`src/rtl/wb_write_queue.sv`:
```
// =============================================================================
// wb_write_queue
// -----------------------------------------------------------------------------
// Purpose:
//   Writeback-side initiator for the 16x16 register file write port. Results
//   from variable-latency producers (ALU, load unit) are buffered in an
//   in-order FIFO. At most one entry per cycle is drained into the register
//   file. A per-register pending scoreboard lets decode stall reads of
//   registers that still have queued writes.
//
// Parameters:
//   DEPTH    FIFO entries; power of two, >= 2
//   DROP_R0  1: pushes targeting R0 complete the handshake but are discarded
//
// Ports:
//   clk          in   clock, all state updates on the rising edge
//   rst          in   asynchronous, active-high reset
//   flush        in   synchronous clear of FIFO and scoreboard
//   in_valid     in   producer has a result
//   in_ready     out  queue can accept a result this cycle
//   in_reg       in   destination register id
//   in_data      in   result value
//   hold         in   suppress draining this cycle
//   DstReg       out  register file write id (FIFO head, 0 when empty)
//   DstData      out  register file write data (FIFO head, 0 when empty)
//   WriteReg     out  register file write enable
//   SrcReg1      in   decode read id 1
//   SrcReg2      in   decode read id 2
//   Src1Pending  out  SrcReg1 has at least one queued write
//   Src2Pending  out  SrcReg2 has at least one queued write
//   count        out  number of occupied FIFO entries
// =============================================================================
module wb_write_queue #(
    parameter int DEPTH   = 4,
    parameter int DROP_R0 = 1
) (
    input  logic                         clk,
    input  logic                         rst,
    input  logic                         flush,
    input  logic                         in_valid,
    output logic                         in_ready,
    input  logic [3:0]                   in_reg,
    input  logic [15:0]                  in_data,
    input  logic                         hold,
    output logic [3:0]                   DstReg,
    output logic [15:0]                  DstData,
    output logic                         WriteReg,
    input  logic [3:0]                   SrcReg1,
    input  logic [3:0]                   SrcReg2,
    output logic                         Src1Pending,
    output logic                         Src2Pending,
    output logic [$clog2(DEPTH+1)-1:0]   count
);

    // -------------------------------------------------------------------------
    // Derived widths
    // -------------------------------------------------------------------------
    localparam int PW = (DEPTH > 1) ? $clog2(DEPTH) : 1;
    localparam int CW = $clog2(DEPTH + 1);
    localparam int NUM_REGS = 16;

    localparam logic [CW-1:0] FULL_COUNT = CW'(DEPTH);

    // -------------------------------------------------------------------------
    // State
    // -------------------------------------------------------------------------
    logic [PW-1:0] rdPtr;
    logic [PW-1:0] wrPtr;
    logic [CW-1:0] occupancy;

    // Entry storage. The head must be visible in the same cycle it becomes
    // valid, so the read side is asynchronous; with only DEPTH entries this
    // maps to distributed registers rather than a block RAM.
    logic [3:0]  regMem  [DEPTH];
    logic [15:0] dataMem [DEPTH];

    // -------------------------------------------------------------------------
    // Handshake / drain control
    // -------------------------------------------------------------------------
    logic        notEmpty;
    logic        isFull;
    logic        pushFire;
    logic        dropPush;
    logic        storePush;
    logic        popFire;
    logic [3:0]  headReg;
    logic [15:0] headData;
    logic [NUM_REGS-1:0] pendingVec;

    assign notEmpty = (occupancy != '0);
    assign isFull   = (occupancy == FULL_COUNT);

    // Readiness depends only on the current occupancy: a pop in the same
    // cycle does not free a slot for a push into a full queue.
    assign in_ready = ~isFull & ~flush;
    assign pushFire = in_valid & in_ready;

    // R0 writes are architecturally meaningless when DROP_R0 is set; the
    // producer still sees a completed handshake but nothing is stored.
    assign dropPush  = (DROP_R0 != 0) && (in_reg == 4'd0);
    assign storePush = pushFire & ~dropPush;

    // The register file accepts every cycle, so a presented write is a pop.
    assign WriteReg = notEmpty & ~hold & ~flush;
    assign popFire  = WriteReg;

    assign headReg  = regMem[rdPtr];
    assign headData = dataMem[rdPtr];

    assign DstReg  = notEmpty ? headReg  : 4'd0;
    assign DstData = notEmpty ? headData : 16'd0;

    assign count = occupancy;

    // -------------------------------------------------------------------------
    // Entry storage writes (no reset needed: validity is tracked by pointers)
    // -------------------------------------------------------------------------
    always_ff @(posedge clk) begin
        if (storePush) begin
            regMem[wrPtr]  <= in_reg;
            dataMem[wrPtr] <= in_data;
        end
    end

    // -------------------------------------------------------------------------
    // Pointers and occupancy
    // -------------------------------------------------------------------------
    always_ff @(posedge clk or posedge rst) begin
        if (rst) begin
            rdPtr     <= '0;
            wrPtr     <= '0;
            occupancy <= '0;
        end else if (flush) begin
            rdPtr     <= '0;
            wrPtr     <= '0;
            occupancy <= '0;
        end else begin
            // Power-of-two depth: pointers wrap naturally.
            if (storePush) begin
                wrPtr <= wrPtr + PW'(1);
            end
            if (popFire) begin
                rdPtr <= rdPtr + PW'(1);
            end
            case ({storePush, popFire})
                2'b10:   occupancy <= occupancy + CW'(1);
                2'b01:   occupancy <= occupancy - CW'(1);
                default: occupancy <= occupancy;
            endcase
        end
    end

    // -------------------------------------------------------------------------
    // Pending scoreboard: one small counter per architectural register.
    // A counter (not a flag) is needed because the same register may have
    // several writes in flight at once.
    // -------------------------------------------------------------------------
    genvar gi;
    generate
        for (gi = 0; gi < NUM_REGS; gi++) begin : g_sb
            logic [CW-1:0] cntQ;
            logic          incHit;
            logic          decHit;

            assign incHit = storePush && (in_reg == 4'(gi));
            assign decHit = popFire && (headReg == 4'(gi));

            always_ff @(posedge clk or posedge rst) begin
                if (rst) begin
                    cntQ <= '0;
                end else if (flush) begin
                    cntQ <= '0;
                end else if (incHit && !decHit) begin
                    cntQ <= cntQ + CW'(1);
                end else if (decHit && !incHit) begin
                    cntQ <= cntQ - CW'(1);
                end
            end

            assign pendingVec[gi] = (cntQ != '0);
        end
    endgenerate

    assign Src1Pending = pendingVec[SrcReg1];
    assign Src2Pending = pendingVec[SrcReg2];

endmodule
```
`config.mk`:
```
export PLATFORM = asap7
export DESIGN_NAME = wb_write_queue
export DESIGN_NICKNAME = d
export VERILOG_FILES = /design/src/rtl/wb_write_queue.sv
export SDC_FILE = /design/constraint.sdc
export NUM_CORES = 1
export LEC_CHECK = 0
export ABC_CLOCK_PERIOD_IN_PS = 590
export BUFFER_PORTS_ARGS = -buffer_cell BUFx4_ASAP7_75t_R
export CAP_MARGIN = 20
export CORE_MARGIN = 1.5
export CORE_UTILIZATION = 60
export CORNER = BC
export CTS_CLUSTER_DIAMETER = 50
export CTS_CLUSTER_SIZE = 10
export DETAILED_ROUTE_END_ITERATION = 12
export HOLD_SLACK_MARGIN = 6.0
export PLACE_DENSITY_LB_ADDON = 0.05
export SYNTH_ARGS = -nofsm -noshare
export SYNTH_HDL_FRONTEND = slang
export SYNTH_SLANG_ARGS = --single-unit
export TNS_END_PERCENT = 20
```
`constraint.sdc`:
```
# times in ps, capacitances in fF
create_clock -name clk -period 590 [get_ports clk]
set_clock_uncertainty 15 [all_clocks]
set_input_delay 59 -clock clk [delete_from_list [all_inputs] [get_ports clk]]
set_output_delay 59 -clock clk [all_outputs]
set_load 1 [all_outputs]
```
* Word level (Yosys, flattened, before mapping)
Memory sizes are Yosys's and may differ from the RTL's.
Index checks and enable logic that the tools add are counted.
** Word-level totals
- Bits of input ports :: 33
- Memories :: 2
- Bits in latches :: 0
- ROM bits :: 0
- Register bits after elaboration :: 55
- Bits in writable memories :: 80
** Cells by class
- Equal/unequal tests :: 33
- Divide/modulo/power cells :: 0
- Reductions and logical operators :: 134
- Mux-type cells :: 62
- $mul :: 0
- Bitwise operators :: 9
- Magnitude comparators :: 2
- Add/sub/neg operators :: 36
- Shift-type cells :: 0
** Memories
- dataMem :: depth 4, bits a word 16, rd ports 1, clocked after Yosys merged registers in 0, write ports 1, RTL line 75 : logic [15:0] dataMem [DEPTH];
- regMem :: depth 4, bits a word 4, rd ports 1, clocked after Yosys merged registers in 0, write ports 1, RTL line 74 : logic [3:0] regMem [DEPTH];
** Operator list (number)
- 2-to-1 mux 3 bit :: 49
- nonzero test 3 bit :: 34
- equality test 4 bit, second input constant :: 16
- logical AND 1 bit :: 64
- adder 3 x 1 -> 3 bit, second input constant :: 17
- subtractor 3 x 1 -> 3 bit, second input constant :: 17
- equality test 4 x 3 -> 1 bit, second input constant :: 8
- logical NOT 1 bit :: 32
- equality test 4 x 2 -> 1 bit, second input constant :: 4
- 2-to-1 mux 16 bit :: 1
- < comparator 4 x 5 -> 1 bit, second input constant :: 2
- binary-select mux 1 bit (select 4 bit) :: 2
- equality test 4 x 1 -> 1 bit, second input constant :: 2
- logical NOT 4 bit :: 2
- 2-to-1 mux 2 bit :: 4
- one-hot mux 3 bit (2 select lines) :: 1
- bitwise AND 1 bit :: 5
- adder 2 x 1 -> 2 bit, second input constant :: 2
- 2-to-1 mux 1 bit :: 4
- 2-to-1 mux 4 bit :: 1
- NOT 1 bit :: 4
- nonzero test 2 bit :: 2
- equality test 3 bit, second input constant :: 1
- equality test 2 x 1 -> 1 bit, second input constant :: 1
- equality test 2 bit, second input constant :: 1

* Logic depth before layout (Yosys ltp)
Gate-level depths: netlist of run 1.
- Depth after elaboration :: 11
- Depth in mapped cells :: 13
- Gate-level depth less buffers :: 10

* Worst setup path after synthesis of run 1
No wires, ideal clock.
- Kind :: input-to-reg
- Start point :: in flush
- End point :: reg g_sb[10].cntQ[2]
- Stages :: 11
- Setup time :: 14.6 ps
- Path buffers :: 2
- Arrival time :: 258.6 ps
- Setup slack :: 301.8 ps
- Cell sequence :: BUFx2 OR3x1 BUFx6f INVx3 AND3x1 AO31x2 FAx1 NAND2x1 OAI22x1 XNOR2x2 AND2x2
** Between the ends
- Elaborated cells on any way between the ends :: 14
** RTL lines
- start, declared :: RTL line 39 : input logic flush,
- NOT 1 bit (*) :: RTL line 104 : assign WriteReg = notEmpty & ~hold & ~flush;
- bitwise AND 1 bit (*) :: RTL line 104
- net WriteReg :: RTL line 47 : output logic WriteReg,
- logical AND 1 bit (*) :: RTL line 166 : assign decHit = popFire && (headReg == 4'(gi));
- logical NOT 1 bit :: RTL line 173 : end else if (incHit && !decHit) begin
- logical AND 1 bit :: RTL line 173
- 2-to-1 mux 3 bit :: RTL line 173
- 2-to-1 mux 3 bit :: RTL line 171 : end else if (flush) begin
- end signal, assigned :: RTL line 174 : cntQ <= cntQ + CW'(1);
- end signal, assigned :: RTL line 176 : cntQ <= cntQ - CW'(1);
- end, declared :: RTL line 161 : logic [CW-1:0] cntQ;
Mark *: on every way through the listed nets, which the timed path passes. The rest lies on a longest branch.
A chain may end at the register's enable or synchronous reset.

* Worst setup path after layout of run 1
- Start point :: reg rdPtr[1]
- End point :: out DstData[1]
** Between the ends
- Word-level cells in the longest chain between the ends :: 2
** RTL lines
- start, declared :: RTL line 67 : logic [PW-1:0] rdPtr;
- start signal, assigned :: RTL line 143 : rdPtr <= rdPtr + PW'(1);
- memory read (4 x 16 bit)
- 2-to-1 mux 16 bit :: RTL line 111 : assign DstData = notEmpty ? headData : 16'd0;
- end, declared :: RTL line 46 : output logic [15:0] DstData,
No other way between the ends.

==> summary.md, run 1 <==
| Metric | Value |
|---|---|
| Origin of the worst min-delay path | `in_reg[1]` |
| Max cap viols | `0` |
| Status | `complete, no violations` |
| Register-to-register setup slack | `approximately 210 ps` |
| Placeable core region | `about 190 µm²` |
| Number of hold violations in the final report | `0` |
| Slew Viols, Final | `0` |
| Rows | `51` |
| Global-route wire length before repair | `~3700 µm` |
| Hold Worst Slack | `about 9.4 ps` |
| Number of primary I/O pins | `60` |
| Total number of H-tree levels | `4` |
| Average footprint of a synthesized cell | `roughly 0.13 µm²` |
| Worst reg2reg path endpoint | `g_sb[15].cntQ[2]` |
| Hold endpoint | `regMem[2][1]` |
| Share of the synthesized area in the top cell type | `around a fifth` |
| Hold-fix buffers, CTS | `17` |
| Count of clock tree sinks | `~140` |
| Reg-to-reg startpoint | `rdPtr[0]` |
| Detailed placement HPWL | `roughly 1600 µm` |
| Synthesized cell area | `about 120 µm²` |
| Critical path peak fanout | `between 40 and 50` |
| CP Data Required Time | `between 500 and 600 ps` |
| Number of global-route vias before repair | `roughly 7700` |
| Relative max-transition margin | `49.2%` |
| Post-Synthesis Cells | `approximately 900` |
| Critical Path Max Stage Delay | `between 100 and 150 ps` |
| Type of the worst setup path | `flop to output pin` |
| Post-synthesis sequential element count | `roughly 140` |
| Number of setup violations in the final report | `0` |
| Pleak | `a little under 80 nW` |
| Setup repair after global routing missed its margin | `no` |
| GP Congestion | `about 0.58` |
| Worst hold stages | `2` |
| Buffers on Ports | `59` |
| Clock-pin slew reported for the worst setup and hold paths after clock tree synthesis | `between 10 and 15 ps` |
| Overall die area | `a little under 300 µm²` |
| Total CTS buffers | `17` |
| DR WL/cell | `between 2 and 2.5 µm` |
| Largest vdd supply drop | `0.00312 V` |
| Number of search-and-repair iterations in the first detailed-routing pass | `4` |
| Top_reg_cell synth | `DFFHQNx1_ASAP7_75t_R` |
| Number of buffers on the longest clock path | `2` |
| Cell accounting for the most synthesized area | `DFFHQNx1_ASAP7_75t_R` |
| Highest-delay cell along the critical path | `DFFASRHQNx1_ASAP7_75t_R` |
| Net count reported at finish | `1031` |
| Library cell used as clock root buffer | `BUFx4_ASAP7_75t_R` |
| Final core utilization | `between 60% and 70%` |
| Initial DRC count | `between 150 and 200` |
| Pin count of the biggest net entering global routing | `56` |
| Cells traversed along the worst timing path | `BUFx3 -> NAND2x1 -> OA211x2 -> OA21x2 -> BUFx4` |
| Count of inserted antenna diode cells | `0` |
| Initial Utilization | `between 60% and 70%` |
| Setup tns final | `0 ps` |
| Critical path startpoint | `rdPtr[1]` |
| Top cells by area, synth | `DFFHQNx1_ASAP7_75t_R 19%, DFFASRHQNx1_ASAP7_75t_R 17%, NOR2x1_ASAP7_75t_R 6.0%, AO21x1_ASAP7_75t_R 5.6%, XNOR2x2_ASAP7_75t_R 5.2%` |
| Hold/Removal Path Class | `input pin to flop` |
| Sequential-to-total area share from yosys stat | `between 30 and 40%` |
| Final critical-path share of the clock period | `between 60% and 70%` |
| Routed vias | `8164` |
| Slew at the pin with the worst max-slew slack | `about 160 ps` |
| PD cells | `around 8700 nW/µm²` |
| Worst endpoint data arrival time | `329 ps` |
| Antenna Violating Nets Remaining | `0` |
| Post-CTS setup buffers | `0` |
| Endpoint kind of the worst setup timing path | `output pin` |
| Post-cts resize count | `0` |
| Synth warn | `1` |
| Achievable frequency | `2480 MHz` |
| Share of final-layout standard cells stronger than drive strength 1 | `roughly 34%` |
| Element type at the critical path start | `flop` |
| TritonCTS clock tree | `done` |
| Number of vias per cell after detailed routing | `~7.4` |
| DRT Wirelength | `approximately 2300 µm` |
| Number of distinct library cell variants in the gate-level netlist after synthesis | `40` |
| Minimum clock period after layout | `403 ps` |
| Layout area overhead | `12.3%` |
| Total DRC errors in the routed layout | `0` |
| GRT overflow | `0` |
| Die outline height | `approximately 17 µm` |
| Clock insertion delay at the later pin of the skew report | `approximately 63 ps` |
| Horizontal die dimension | `17.1 µm` |
| Total track usage | `under 10%` |
| Number of cells on the worst reg-to-reg path | `10` |
| Share of flip-flops with an asynchronous set or reset | `approximately two fifths` |
| Total Power | `1.17 mW` |
[routing by layer]
layer / vias to the layer above / GRT usage, % / wire length [µm]
M5: 0 / 2.34 / 68
M1: 3220 / - / -
M2: 4513 / 19.1 / 808
M7: - / 0 / 0
M3: 368 / 21.5 / 1260
M4: 63 / 2.44 / 177
M6: 0 / 0 / 0
[flip-flops by register name, indices dropped and copies added, names as in the netlist]
name and count:
rdPtr 2, dataMem 64, count 3, g_sb.cntQ 48, wrPtr 2, regMem 16
[synthesized netlist by cell type (2+ instances only)]
master,instances
NOR2x1_ASAP7_75t_R,82
DFFHQNx1_ASAP7_75t_R,80
AO21x1_ASAP7_75t_R,76
INVx1_ASAP7_75t_R,72
NAND2x1_ASAP7_75t_R,69
AND2x2_ASAP7_75t_R,60
DFFASRHQNx1_ASAP7_75t_R,55
OA21x2_ASAP7_75t_R,54
BUFx2_ASAP7_75t_R,51
OA211x2_ASAP7_75t_R,40
XNOR2x2_ASAP7_75t_R,39
AND4x1_ASAP7_75t_R,36
OR3x1_ASAP7_75t_R,32
AND3x1_ASAP7_75t_R,26
AO22x1_ASAP7_75t_R,12
AO211x2_ASAP7_75t_R,11
OR4x1_ASAP7_75t_R,11
AOI211x1_ASAP7_75t_R,10
AO32x1_ASAP7_75t_R,9
XNOR2x1_ASAP7_75t_R,9
OR5x1_ASAP7_75t_R,8
XOR2x2_ASAP7_75t_R,8
OAI21x1_ASAP7_75t_R,7
BUFx6f_ASAP7_75t_R,6
NOR3x1_ASAP7_75t_R,6
AOI21x1_ASAP7_75t_R,5
OR2x2_ASAP7_75t_R,4
AND5x1_ASAP7_75t_R,3
AOI22x1_ASAP7_75t_R,3
AO31x2_ASAP7_75t_R,2
BUFx3_ASAP7_75t_R,2
FAx1_ASAP7_75t_R,2
INVx4_ASAP7_75t_R,2
[cell families (layout without fill, tap and decap cells)]
logic type | Yosys count | in the layout | synth area share [%]
and+or+nand+nor | 339 | 339 | 26.1
AOI/OAI and AO/OA | 232 | 232 | 22.2
DFF | 135 | 135 | 36.9
buffers and inverters | 134 | 189 | 6.82
xor gates and xnor gates | 56 | 56 | 7.61
adders and majority gates | 2 | 2 | 0.341
other | 1 | 55 | 0.0365
[worst max path at each step]
stage                  endpoint  slack (ps)  cells past startpoint
2_1_floorplan  g_sb[10].cntQ[2]         302                     11
3_3_place_gp   g_sb[15].cntQ[2]         225                     10
3_5_place_dp   g_sb[15].cntQ[2]         220                     10
4_1_cts               DstReg[3]         196                      5
5_1_grt              DstData[1]         179                      5
6_report             DstData[1]         187                      5
[critical path: cells and delay by family, from the launching register on]
kind            cells  cell delay (ps)
flops               1              102
simple gates        1               25
buf+inv             2               79
compound gates      2               38
[power breakdown]
group          internal (mW)  switching (mW)  total [mW]
clock                  0.200           0.169       0.369
sequential             0.404          0.0629       0.467
combinational          0.191           0.147       0.338
total                  0.795           0.378        1.17
[cell usage in the layout, fill, tap and decap left out, types with 4 or more instances in the layout]
cell type,n
AND4x1_ASAP7_75t_R,36
NOR2x1_ASAP7_75t_R,82
INVx3_ASAP7_75t_R,4
DFFASRHQNx1_ASAP7_75t_R,55
TIEHIx1_ASAP7_75t_R,55
BUFx2_ASAP7_75t_R,17
NAND2x1_ASAP7_75t_R,69
OR4x1_ASAP7_75t_R,11
AOI211x1_ASAP7_75t_R,10
NOR3x1_ASAP7_75t_R,6
AO211x2_ASAP7_75t_R,11
DFFHQNx1_ASAP7_75t_R,80
XNOR2x1_ASAP7_75t_R,9
OA21x2_ASAP7_75t_R,54
OR3x1_ASAP7_75t_R,32
XNOR2x2_ASAP7_75t_R,39
OA211x2_ASAP7_75t_R,40
OAI21x1_ASAP7_75t_R,7
XOR2x2_ASAP7_75t_R,8
AO32x1_ASAP7_75t_R,9
BUFx4_ASAP7_75t_R,60
OR2x2_ASAP7_75t_R,4
BUFx10_ASAP7_75t_R,16
AND3x1_ASAP7_75t_R,26
OR5x1_ASAP7_75t_R,8
INVx1_ASAP7_75t_R,72
AO21x1_ASAP7_75t_R,76
AND2x2_ASAP7_75t_R,60
AO22x1_ASAP7_75t_R,12
BUFx3_ASAP7_75t_R,7
AOI21x1_ASAP7_75t_R,5
[through the flow]
step,instances,instance area [µm²],setup slack (ps)
after floorplan,953,122,302
after global placement,1062,127,225
after detailed placement,1062,127,220
after CTS,1110,134,196
after global routing,1110,134,179
final,1110,134,187
[cell type report]
class                   count  area (µm²)
clock inverters            13        2.42
flip-flops and latches    135        44.2
inverters                  75        3.40
tie cells                  55        2.41
clock buffers              18        3.81
repair buffers             83        7.87
multi-input cells         629        67.3
well taps                 102        2.97
fillers                   997        59.7
Note: power is estimated with default switching activity, not from simulation.
==> run 2, diff against run 1 <==
--- a/config.mk
+++ b/config.mk
@@ -5,11 +5,12 @@
 export SDC_FILE = /design/constraint.sdc
 export NUM_CORES = 1
 export LEC_CHECK = 0
-export ABC_CLOCK_PERIOD_IN_PS = 590
+export ABC_AREA = 1
+export ABC_CLOCK_PERIOD_IN_PS = 345
 export BUFFER_PORTS_ARGS = -buffer_cell BUFx4_ASAP7_75t_R
 export CAP_MARGIN = 20
 export CORE_MARGIN = 1.5
-export CORE_UTILIZATION = 60
+export CORE_UTILIZATION = 56
 export CORNER = BC
 export CTS_CLUSTER_DIAMETER = 50
 export CTS_CLUSTER_SIZE = 10
==> constraint.sdc (replaced) <==
# times in ps, capacitances in fF
create_clock -name clk -period 345 [get_ports clk]
set_clock_uncertainty 15 [all_clocks]
set_input_delay 34.5 -clock clk [delete_from_list [all_inputs] [get_ports clk]]
set_output_delay 34.5 -clock clk [all_outputs]
set_load 1 [all_outputs]
==> run 2 against run 1 <==
  * First-iteration DRC count shrank 32%
  * Sequential cell count stayed put
  * Die area grew 8.1%
  * Combinational power increased to 3.9 times the previous value
  * Core utilization is 2.3 points lower
  * Sequential share of layout area shrank 2.2 points
  * Via count rose by 3.5%
  * Final area up 7.1%
  * Register-to-register slack worse by 200 ps
  * Total power rose to 2.5 times the previous value
  * Critical path type is now flop to flop
  * Largest power group is now combinational logic
==> summary.md, run 2 <==
| Metric | Value |
|---|---|
| Status | `complete, no violations (unchanged)` |
| DRT Wirelength | `2280 µm (was 2310 µm)` |
| Count of inserted antenna diode cells | `0 (unchanged)` |
| Routed vias | `8453 (was 8164)` |
| Sequential-to-total area share from yosys stat | `36.0% (was 36.9%)` |
| Total DRC errors in the routed layout | `0 (unchanged)` |
| Endpoint kind of the worst setup timing path | `flop (was output pin)` |
| Worst reg2reg path endpoint | `g_sb[1].cntQ[2] (was g_sb[15].cntQ[2])` |
| Number of distinct library cell variants in the gate-level netlist after synthesis | `36 (was 40)` |
| Pleak | `83.6 nW (was 78.1 nW)` |
| Setup tns final | `0 ps (unchanged)` |
| TritonCTS clock tree | `done (unchanged)` |
| Reg-to-reg startpoint | `rdPtr[0] (unchanged)` |
| Post-route design area | `144 µm² (was 134 µm²)` |
| Element type at the critical path start | `flop (unchanged)` |
| Hold/Removal Path Class | `input pin to flop (unchanged)` |
| Origin of the worst min-delay path | `flush (was in_reg[1])` |
| Worst hold stages | `4 (was 2)` |
| Detailed placement HPWL | `1580 µm (was 1620 µm)` |
| Critical path peak fanout | `31 (was 48)` |
| Cell with the most instances after synthesis | `AO21x1_ASAP7_75t_R (was NOR2x1_ASAP7_75t_R)` |
| Hold endpoint | `g_sb[2].cntQ[0] (was regMem[2][1])` |
| Hold Worst Slack | `7.89 ps (was 9.42 ps)` |
| Slew at the pin with the worst max-slew slack | `134 ps (was 162 ps)` |
| Total number of H-tree levels | `4 (unchanged)` |
| Cell accounting for the most synthesized area | `DFFHQNx1_ASAP7_75t_R (unchanged)` |
| Area taken by flip-flops and latches | `44.2 µm² (unchanged)` |
| Worst endpoint data arrival time | `362 ps (was 329 ps)` |
| Number of search-and-repair iterations in the first detailed-routing pass | `2 (was 4)` |
| Share of final-layout standard cells stronger than drive strength 1 | `31.8% (was 33.5%)` |
| Number of buffers on the longest clock path | `2 (unchanged)` |
| Number of hold violations in the final report | `0 (unchanged)` |
| Largest vdd supply drop | `0.00794 V (was 0.00312 V)` |
| Area of placed instances | `132 µm² (was 127 µm²)` |
| Number of primary I/O pins | `60 (unchanged)` |
| Register-to-register setup slack | `16 ps (was 214 ps)` |
| Reg with most FFs | `dataMem (unchanged)` |
| Share of flip-flops with an asynchronous set or reset | `40.7% (unchanged)` |
| Minimum clock period after layout | `329 ps` |
| Final core utilization | `66.9% (was 69.2%)` |
| Horizontal die dimension | `17.8 µm (was 17.1 µm)` |
| Share of the synthesized area in the top cell type | `19.0% (was 19.5%)` |
| PD cells | `20500 nW/µm² (was 8740 nW/µm²)` |
| Total Power | `2.95 mW (was 1.17 mW)` |
| Sum of M4 wire segment lengths after detailed routing | `122 µm (was 177 µm)` |
| Pin count of the biggest net entering global routing | `46 (was 56)` |
| Most frequent cells in the layout | `140 x AO21x1_ASAP7_75t_R, 119 x NAND2x1_ASAP7_75t_R, 105 x NOR2x1_ASAP7_75t_R, 80 x DFFHQNx1_ASAP7_75t_R, 79 x BUFx2_ASAP7_75t_R (was 82 x NOR2x1_ASAP7_75t_R, 80 x DFFHQNx1_ASAP7_75t_R, 76 x AO21x1_ASAP7_75t_R, 72 x INVx1_ASAP7_75t_R, 69 x NAND2x1_ASAP7_75t_R)` |
| Clock insertion delay at the later pin of the skew report | `64 ps (was 63 ps)` |
| Slew Viols, Final | `0 (unchanged)` |
| Post-Synthesis Cells | `952 (was 899)` |
| Relative max-transition margin | `58.3% (was 49.2%)` |
| Layout area overhead | `17.3% (was 12.3%)` |
| DR WL/cell | `1.82 µm (was 2.08 µm)` |
| GP Congestion | `0.542 (was 0.580)` |
| Initial Utilization | `57.1% (was 61.7%)` |
| Overall die area | `317 µm² (was 293 µm²)` |
| Initial DRC count | `109 (was 161)` |
| GRT overflow | `0 (unchanged)` |
| Number of global-route vias before repair | `8095 (was 7664)` |
| Max cap viols | `0 (unchanged)` |
| Total CTS buffers | `17 (unchanged)` |
| Most common cell after layout, fill and taps aside | `AO21x1_ASAP7_75t_R (was NOR2x1_ASAP7_75t_R)` |
| Count of clock tree sinks | `135 (unchanged)` |
| CP Data Required Time | `377 ps (was 516 ps)` |
| Rows | `54 (was 51)` |
| Achievable frequency | `roughly 3000 MHz` |
| Number of setup violations in the final report | `0 (unchanged)` |
| Clock-pin slew reported for the worst setup and hold paths after clock tree synthesis | `13 ps (about the same)` |
| Top cells by area, synth | `DFFHQNx1_ASAP7_75t_R 19%, DFFASRHQNx1_ASAP7_75t_R 17%, AO21x1_ASAP7_75t_R 10%, NAND2x1_ASAP7_75t_R 8.5%, NOR2x1_ASAP7_75t_R 7.5% (was DFFHQNx1_ASAP7_75t_R 19%, DFFASRHQNx1_ASAP7_75t_R 17%, NOR2x1_ASAP7_75t_R 6.0%, AO21x1_ASAP7_75t_R 5.6%, XNOR2x2_ASAP7_75t_R 5.2%)` |
| Fill cell instance count of the final layout | `1225 (was 997)` |
| Net count reported at finish | `1168 (was 1031)` |
| Final critical-path share of the clock period | `a little over nine tenths` |
| Largest register FFs | `64 (unchanged)` |
| Global-route wire length before repair | `3830 µm (was 3690 µm)` |
| Buffers on Ports | `59 (unchanged)` |
| Area taken by multi-input logic gates | `70.5 µm² (was 67.3 µm²)` |
| Placeable core region | `215 µm² (was 194 µm²)` |
| Top_reg_cell synth | `DFFHQNx1_ASAP7_75t_R (unchanged)` |
| Die outline height | `17.8 µm (was 17.1 µm)` |
| M2 Wirelength | `889 µm (was 808 µm)` |
| Number of cells on the worst reg-to-reg path | `12 (was 10)` |
| WL M3 | `1230 µm (was 1260 µm)` |
| Number of vias per cell after detailed routing | `6.74 (was 7.35)` |
| Post-CTS setup buffers | `0 (unchanged)` |
| Synth warn | `1 (unchanged)` |
| Post-synthesis sequential element count | `135 (unchanged)` |
| Hold-fix buffers, CTS | `79 (was 17)` |
| Most frequent cells after synthesis | `140 x AO21x1_ASAP7_75t_R, 119 x NAND2x1_ASAP7_75t_R, 105 x NOR2x1_ASAP7_75t_R (was 82 x NOR2x1_ASAP7_75t_R, 80 x DFFHQNx1_ASAP7_75t_R, 76 x AO21x1_ASAP7_75t_R)` |
| Setup repair after global routing missed its margin | `no (unchanged)` |
| Regs by FF count | `dataMem (64), g_sb.cntQ (48), regMem (16) (unchanged)` |
| Post-cts resize count | `0 (unchanged)` |
| Type of the worst setup path | `flop to flop (was flop to output pin)` |
| Synthesized cell area | `123 µm² (was 120 µm²)` |
| Antenna Violating Nets Remaining | `0 (unchanged)` |
| Average footprint of a synthesized cell | `0.129 µm² (was 0.133 µm²)` |
| Total track usage | `9.02% (was 9.43%)` |
| Library cell used as clock root buffer | `BUFx4_ASAP7_75t_R (unchanged)` |
## run 2: how the worst max path moves through the flow
stage | from | end | slack, ps | depth (start not counted)
2_1_floorplan | rdPtr[0] | g_sb[10].cntQ[2] | 46 | 13
3_5_place_dp | rdPtr[0] | g_sb[1].cntQ[2] | 22 | 12
4_1_cts | rdPtr[0] | g_sb[1].cntQ[2] | 16 | 12
3_3_place_gp | rdPtr[0] | g_sb[1].cntQ[2] | 24 | 12
6_report | rdPtr[0] | g_sb[1].cntQ[2] | 16 | 12
5_1_grt | rdPtr[0] | g_sb[1].cntQ[2] | 3 | 12
## run 2: final cells by class
class | count | area share [%]
well taps | 108 | 2.19
repair buffers | 155 | 9.38
multi-input cells | 694 | 49.0
flip-flops and latches | 135 | 30.7
inverters | 75 | 2.52
clock buffers | 19 | 2.73
tie cells | 55 | 1.67
clock inverters | 13 | 1.76
## run 2: power by group
group          leakage, nW  internal, mW  switching, mW
clock                 5.03         0.354          0.302
combinational         61.3         0.684          0.647
sequential            17.2         0.794          0.167
total                 83.6          1.83           1.12
## run 2: routing by layer
layer  GRT usage, %  vias to the layer above  part of all wire [%]
M6                0                        0                     0
M5             1.86                        0                   1.7
M2             20.0                     4718                    39
M1                -                     3424                     -
M3             19.6                      270                    54
M7                0                        -                     0
M4             2.09                       41                   5.3
## run 2: metrics by stage
step                cells  setup slack (ps)
finish               1254              15.6
CTS                  1254              15.8
global placement     1143              23.9
floorplan            1006              46.3
detailed placement   1143              21.5
global route         1254              2.55
## run 2: critical path: stages (launching register included)
cell and delay, ps:
DFFASRHQNx1_ASAP7_75t_R 61, BUFx3_ASAP7_75t_R 31, BUFx3_ASAP7_75t_R 36, OAI21x1_ASAP7_75t_R 19
NOR2x1_ASAP7_75t_R 11, OAI21x1_ASAP7_75t_R 19, NOR2x2_ASAP7_75t_R 24, AOI21x1_ASAP7_75t_R 28
NOR2x2_ASAP7_75t_R 16, NAND2x2_ASAP7_75t_R 16, NAND2x2_ASAP7_75t_R 9, AND2x4_ASAP7_75t_R 16
NOR2x2_ASAP7_75t_R 6
## run 2: cell families after synthesis
family	Yosys count	synth area share (%)
buffers and inverters	122	6.46
DFF	135	36.0
and+or+nand+nor	335	26.1
xor gates and xnor gates	27	3.55
adders and majority gates	4	0.547
AOI/OAI and AO/OA	328	27.2
other	1	0.0357
==> run 3, diff against run 2 <==
--- a/config.mk
+++ b/config.mk
@@ -9,8 +9,10 @@
 export ABC_CLOCK_PERIOD_IN_PS = 345
 export BUFFER_PORTS_ARGS = -buffer_cell BUFx4_ASAP7_75t_R
 export CAP_MARGIN = 20
+export CELL_PAD_IN_SITES_DETAIL_PLACEMENT = 0
+export CELL_PAD_IN_SITES_GLOBAL_PLACEMENT = 2
 export CORE_MARGIN = 1.5
-export CORE_UTILIZATION = 56
+export CORE_UTILIZATION = 37
 export CORNER = BC
 export CTS_CLUSTER_DIAMETER = 50
 export CTS_CLUSTER_SIZE = 10
==> run 3 against run 2 <==
  * Critical path depth rose by 1
  * Combinational power about the same
  * Hold slack better by 2.0 ps
  * Die area up 42%
  * Total power is 1.7% higher
  * Worst setup slack got worse by 2.7 ps
  * Cell count is 2.5% higher
  * Largest cell class unchanged
==> summary.md, run 3 (synthesis results as in run 2) <==
| Metric | Value |
|---|---|
| Initial Utilization | `37.9% (was 57.1%)` |
| Slew at the pin with the worst max-slew slack | `162 ps (was 134 ps)` |
| Hold Worst Slack | `9.92 ps (was 7.89 ps)` |
| Minimum clock period after layout | `332 ps (was 329 ps)` |
| Buffers on Ports | `59 (unchanged)` |
| Final core utilization | `44.8% (was 66.9%)` |
| CP Data Required Time | `378 ps (was 377 ps)` |
| Regs by FF count | `dataMem (64), g_sb.cntQ (48), regMem (16) (unchanged)` |
| Library cell used as clock root buffer | `BUFx4_ASAP7_75t_R (unchanged)` |
| Setup tns final | `0 ps (unchanged)` |
| Largest vdd supply drop | `0.00496 V (was 0.00794 V)` |
| Achievable frequency | `3010 MHz (was 3040 MHz)` |
| Critical path startpoint | `rdPtr[0] (unchanged)` |
| GP Congestion | `0.535 (was 0.542)` |
| Number of hold violations in the final report | `0 (unchanged)` |
| Status | `complete, no violations (unchanged)` |
| Pleak | `84.2 nW (was 83.6 nW)` |
| Layout area overhead | `18.1% (was 17.3%)` |
| Layout Cells excl Fill | `1285 (was 1254)` |
| Detailed placement HPWL | `1840 µm (was 1580 µm)` |
| Number of vias per cell after detailed routing | `6.52 (was 6.74)` |
| Rows | `66 (was 54)` |
| Count of clock tree sinks | `135 (unchanged)` |
| Slew Viols, Final | `0 (unchanged)` |
| DR WL/cell | `2.01 µm (was 1.82 µm)` |
| Count of placed standard cells including taps | `1165 (was 1143)` |
| Register-to-register setup slack | `13 ps (was 16 ps)` |
| Placeable core region | `323 µm² (was 215 µm²)` |
| Total number of H-tree levels | `4 (unchanged)` |
| Clock insertion delay at the later pin of the skew report | `64 ps (about the same)` |
| Number of primary I/O pins | `60 (unchanged)` |
| Most common cell after layout, fill and taps aside | `AO21x1_ASAP7_75t_R (unchanged)` |
| Largest register FFs | `64 (unchanged)` |
| Element type at the critical path start | `flop (unchanged)` |
| Final critical-path share of the clock period | `96.2% (was 95.5%)` |
| Number of setup violations in the final report | `0 (unchanged)` |
| Type of the worst setup path | `flop to flop (unchanged)` |
| Number of buffers on the longest clock path | `2 (unchanged)` |
| Total CTS buffers | `17 (unchanged)` |
| Reg-to-reg startpoint | `rdPtr[0] (unchanged)` |
| Die outline height | `21.2 µm (was 17.8 µm)` |
| Endpoint kind of the worst setup timing path | `flop (unchanged)` |
| DRT Wirelength | `2580 µm (was 2280 µm)` |
| Number of cells on the worst reg-to-reg path | `13 (was 12)` |
| Number of global-route vias before repair | `7890 (was 8095)` |
| Overall die area | `450 µm² (was 317 µm²)` |
| Initial DRC count | `120 (was 109)` |
| Max cap viols | `0 (unchanged)` |
| Clock-pin slew reported for the worst setup and hold paths after clock tree synthesis | `12 ps (was 13 ps)` |
| TritonCTS clock tree | `done (unchanged)` |
| Reg with most FFs | `dataMem (unchanged)` |
| Total DRC errors in the routed layout | `0 (unchanged)` |
| Routed vias | `8374 (was 8453)` |
| Global-route wire length before repair | `4120 µm (was 3830 µm)` |
| Relative max-transition margin | `49.4% (was 58.3%)` |
| Setup repair after global routing missed its margin | `no (unchanged)` |
| Total track usage | `7.13% (was 9.02%)` |
| Pin count of the biggest net entering global routing | `42 (was 46)` |
| PD cells | `20700 nW/µm² (was 20500 nW/µm²)` |
| Number of search-and-repair iterations in the first detailed-routing pass | `3 (was 2)` |
| Horizontal die dimension | `21.2 µm (was 17.8 µm)` |
| Post-cts resize count | `0 (unchanged)` |
| Most frequent cells in the layout | `140 x AO21x1_ASAP7_75t_R, 119 x NAND2x1_ASAP7_75t_R, 105 x NOR2x1_ASAP7_75t_R, 85 x BUFx2_ASAP7_75t_R, 80 x DFFHQNx1_ASAP7_75t_R (was 140 x AO21x1_ASAP7_75t_R, 119 x NAND2x1_ASAP7_75t_R, 105 x NOR2x1_ASAP7_75t_R, 80 x DFFHQNx1_ASAP7_75t_R, 79 x BUFx2_ASAP7_75t_R)` |
| Worst endpoint data arrival time | `365 ps (was 362 ps)` |
| Critical path peak fanout | `22 (was 31)` |
| Worst reg2reg path endpoint | `g_sb[10].cntQ[2] (was g_sb[1].cntQ[2])` |
| Count of inserted antenna diode cells | `0 (unchanged)` |
| Share of final-layout standard cells stronger than drive strength 1 | `32.3% (was 31.8%)` |
| GRT overflow | `0 (unchanged)` |
| Net count reported at finish | `1175 (was 1168)` |
| Hold/Removal Path Class | `input pin to asynchronous set/reset pin (was input pin to flop)` |
| Antenna Violating Nets Remaining | `0 (unchanged)` |
run 3: routing by layer:
| layer | wire length (µm) | share of wire (%) | GRT usage (%) |
|---|---|---|---|
| M3 | 1320 | 51 | 14.8 |
| M2 | 1100 | 43 | 16.1 |
| M6 | 0 | 0 | 0 |
| M5 | 41 | 1.6 | 1.35 |
| M7 | 0 | 0 | 0 |
| M4 | 123 | 4.8 | 2.22 |
run 3: repair_timing:
item,CTS,global route
endpoints found under the setup margin,0,1
hold buffers,84,0
setup buffers,0,4
hold endpoints to repair,102,0
run 3: worst max-delay path by stage:
stage / to / cells past startpoint / slack, ps
global route: g_sb[10].cntQ[2] / 13 / 2
CTS: g_sb[10].cntQ[2] / 12 / 10
detailed placement: g_sb[10].cntQ[2] / 12 / 16
global placement: g_sb[10].cntQ[2] / 12 / 21
floorplan: g_sb[10].cntQ[2] / 13 / 46
finish: g_sb[10].cntQ[2] / 13 / 13
run 3: final cells by class:
type	instances	area (µm²)
tap	132	3.85
sequential	135	44.2
inverter	75	3.63
timing repair buffer	162	14.2
fill	1765	178
multi-input combinational	694	70.5
clock buffer	23	4.78
clock inverter	9	1.34
tie	55	2.41
run 3: where the power goes:
group	internal [mW]	switching (mW)	leakage, nW
clock	0.408	0.277	5.30
combinational	0.701	0.656	61.7
sequential	0.794	0.162	17.2
total	1.90	1.10	84.2
run 3: through the flow:
stage / area [µm²] / setup WS, ps / power [mW]
2_1_floorplan: 125 / 46.3 / 2.03
3_3_place_gp: 132 / 20.7 / 2.28
3_5_place_dp: 132 / 15.7 / 2.28
4_1_cts: 145 / 10.2 / 3.02
5_1_grt: 145 / 2.19 / 3.12
6_report: 145 / 13.0 / 3.00
run 3: critical path: stages (launching register included):
cell                     delay (ps)
DFFASRHQNx1_ASAP7_75t_R          45
BUFx6f_ASAP7_75t_R               26
INVx8_ASAP7_75t_R                16
NOR2x1_ASAP7_75t_R               12
NOR2x1_ASAP7_75t_R               14
NOR2x2_ASAP7_75t_R               16
INVx3_ASAP7_75t_R                13
NAND2x2_ASAP7_75t_R              22
NOR2x2_ASAP7_75t_R               12
OR2x2_ASAP7_75t_R                24
FAx1_ASAP7_75t_R                 20
XOR2x2_ASAP7_75t_R               30
XOR2x2_ASAP7_75t_R               24
AO21x2_ASAP7_75t_R               14
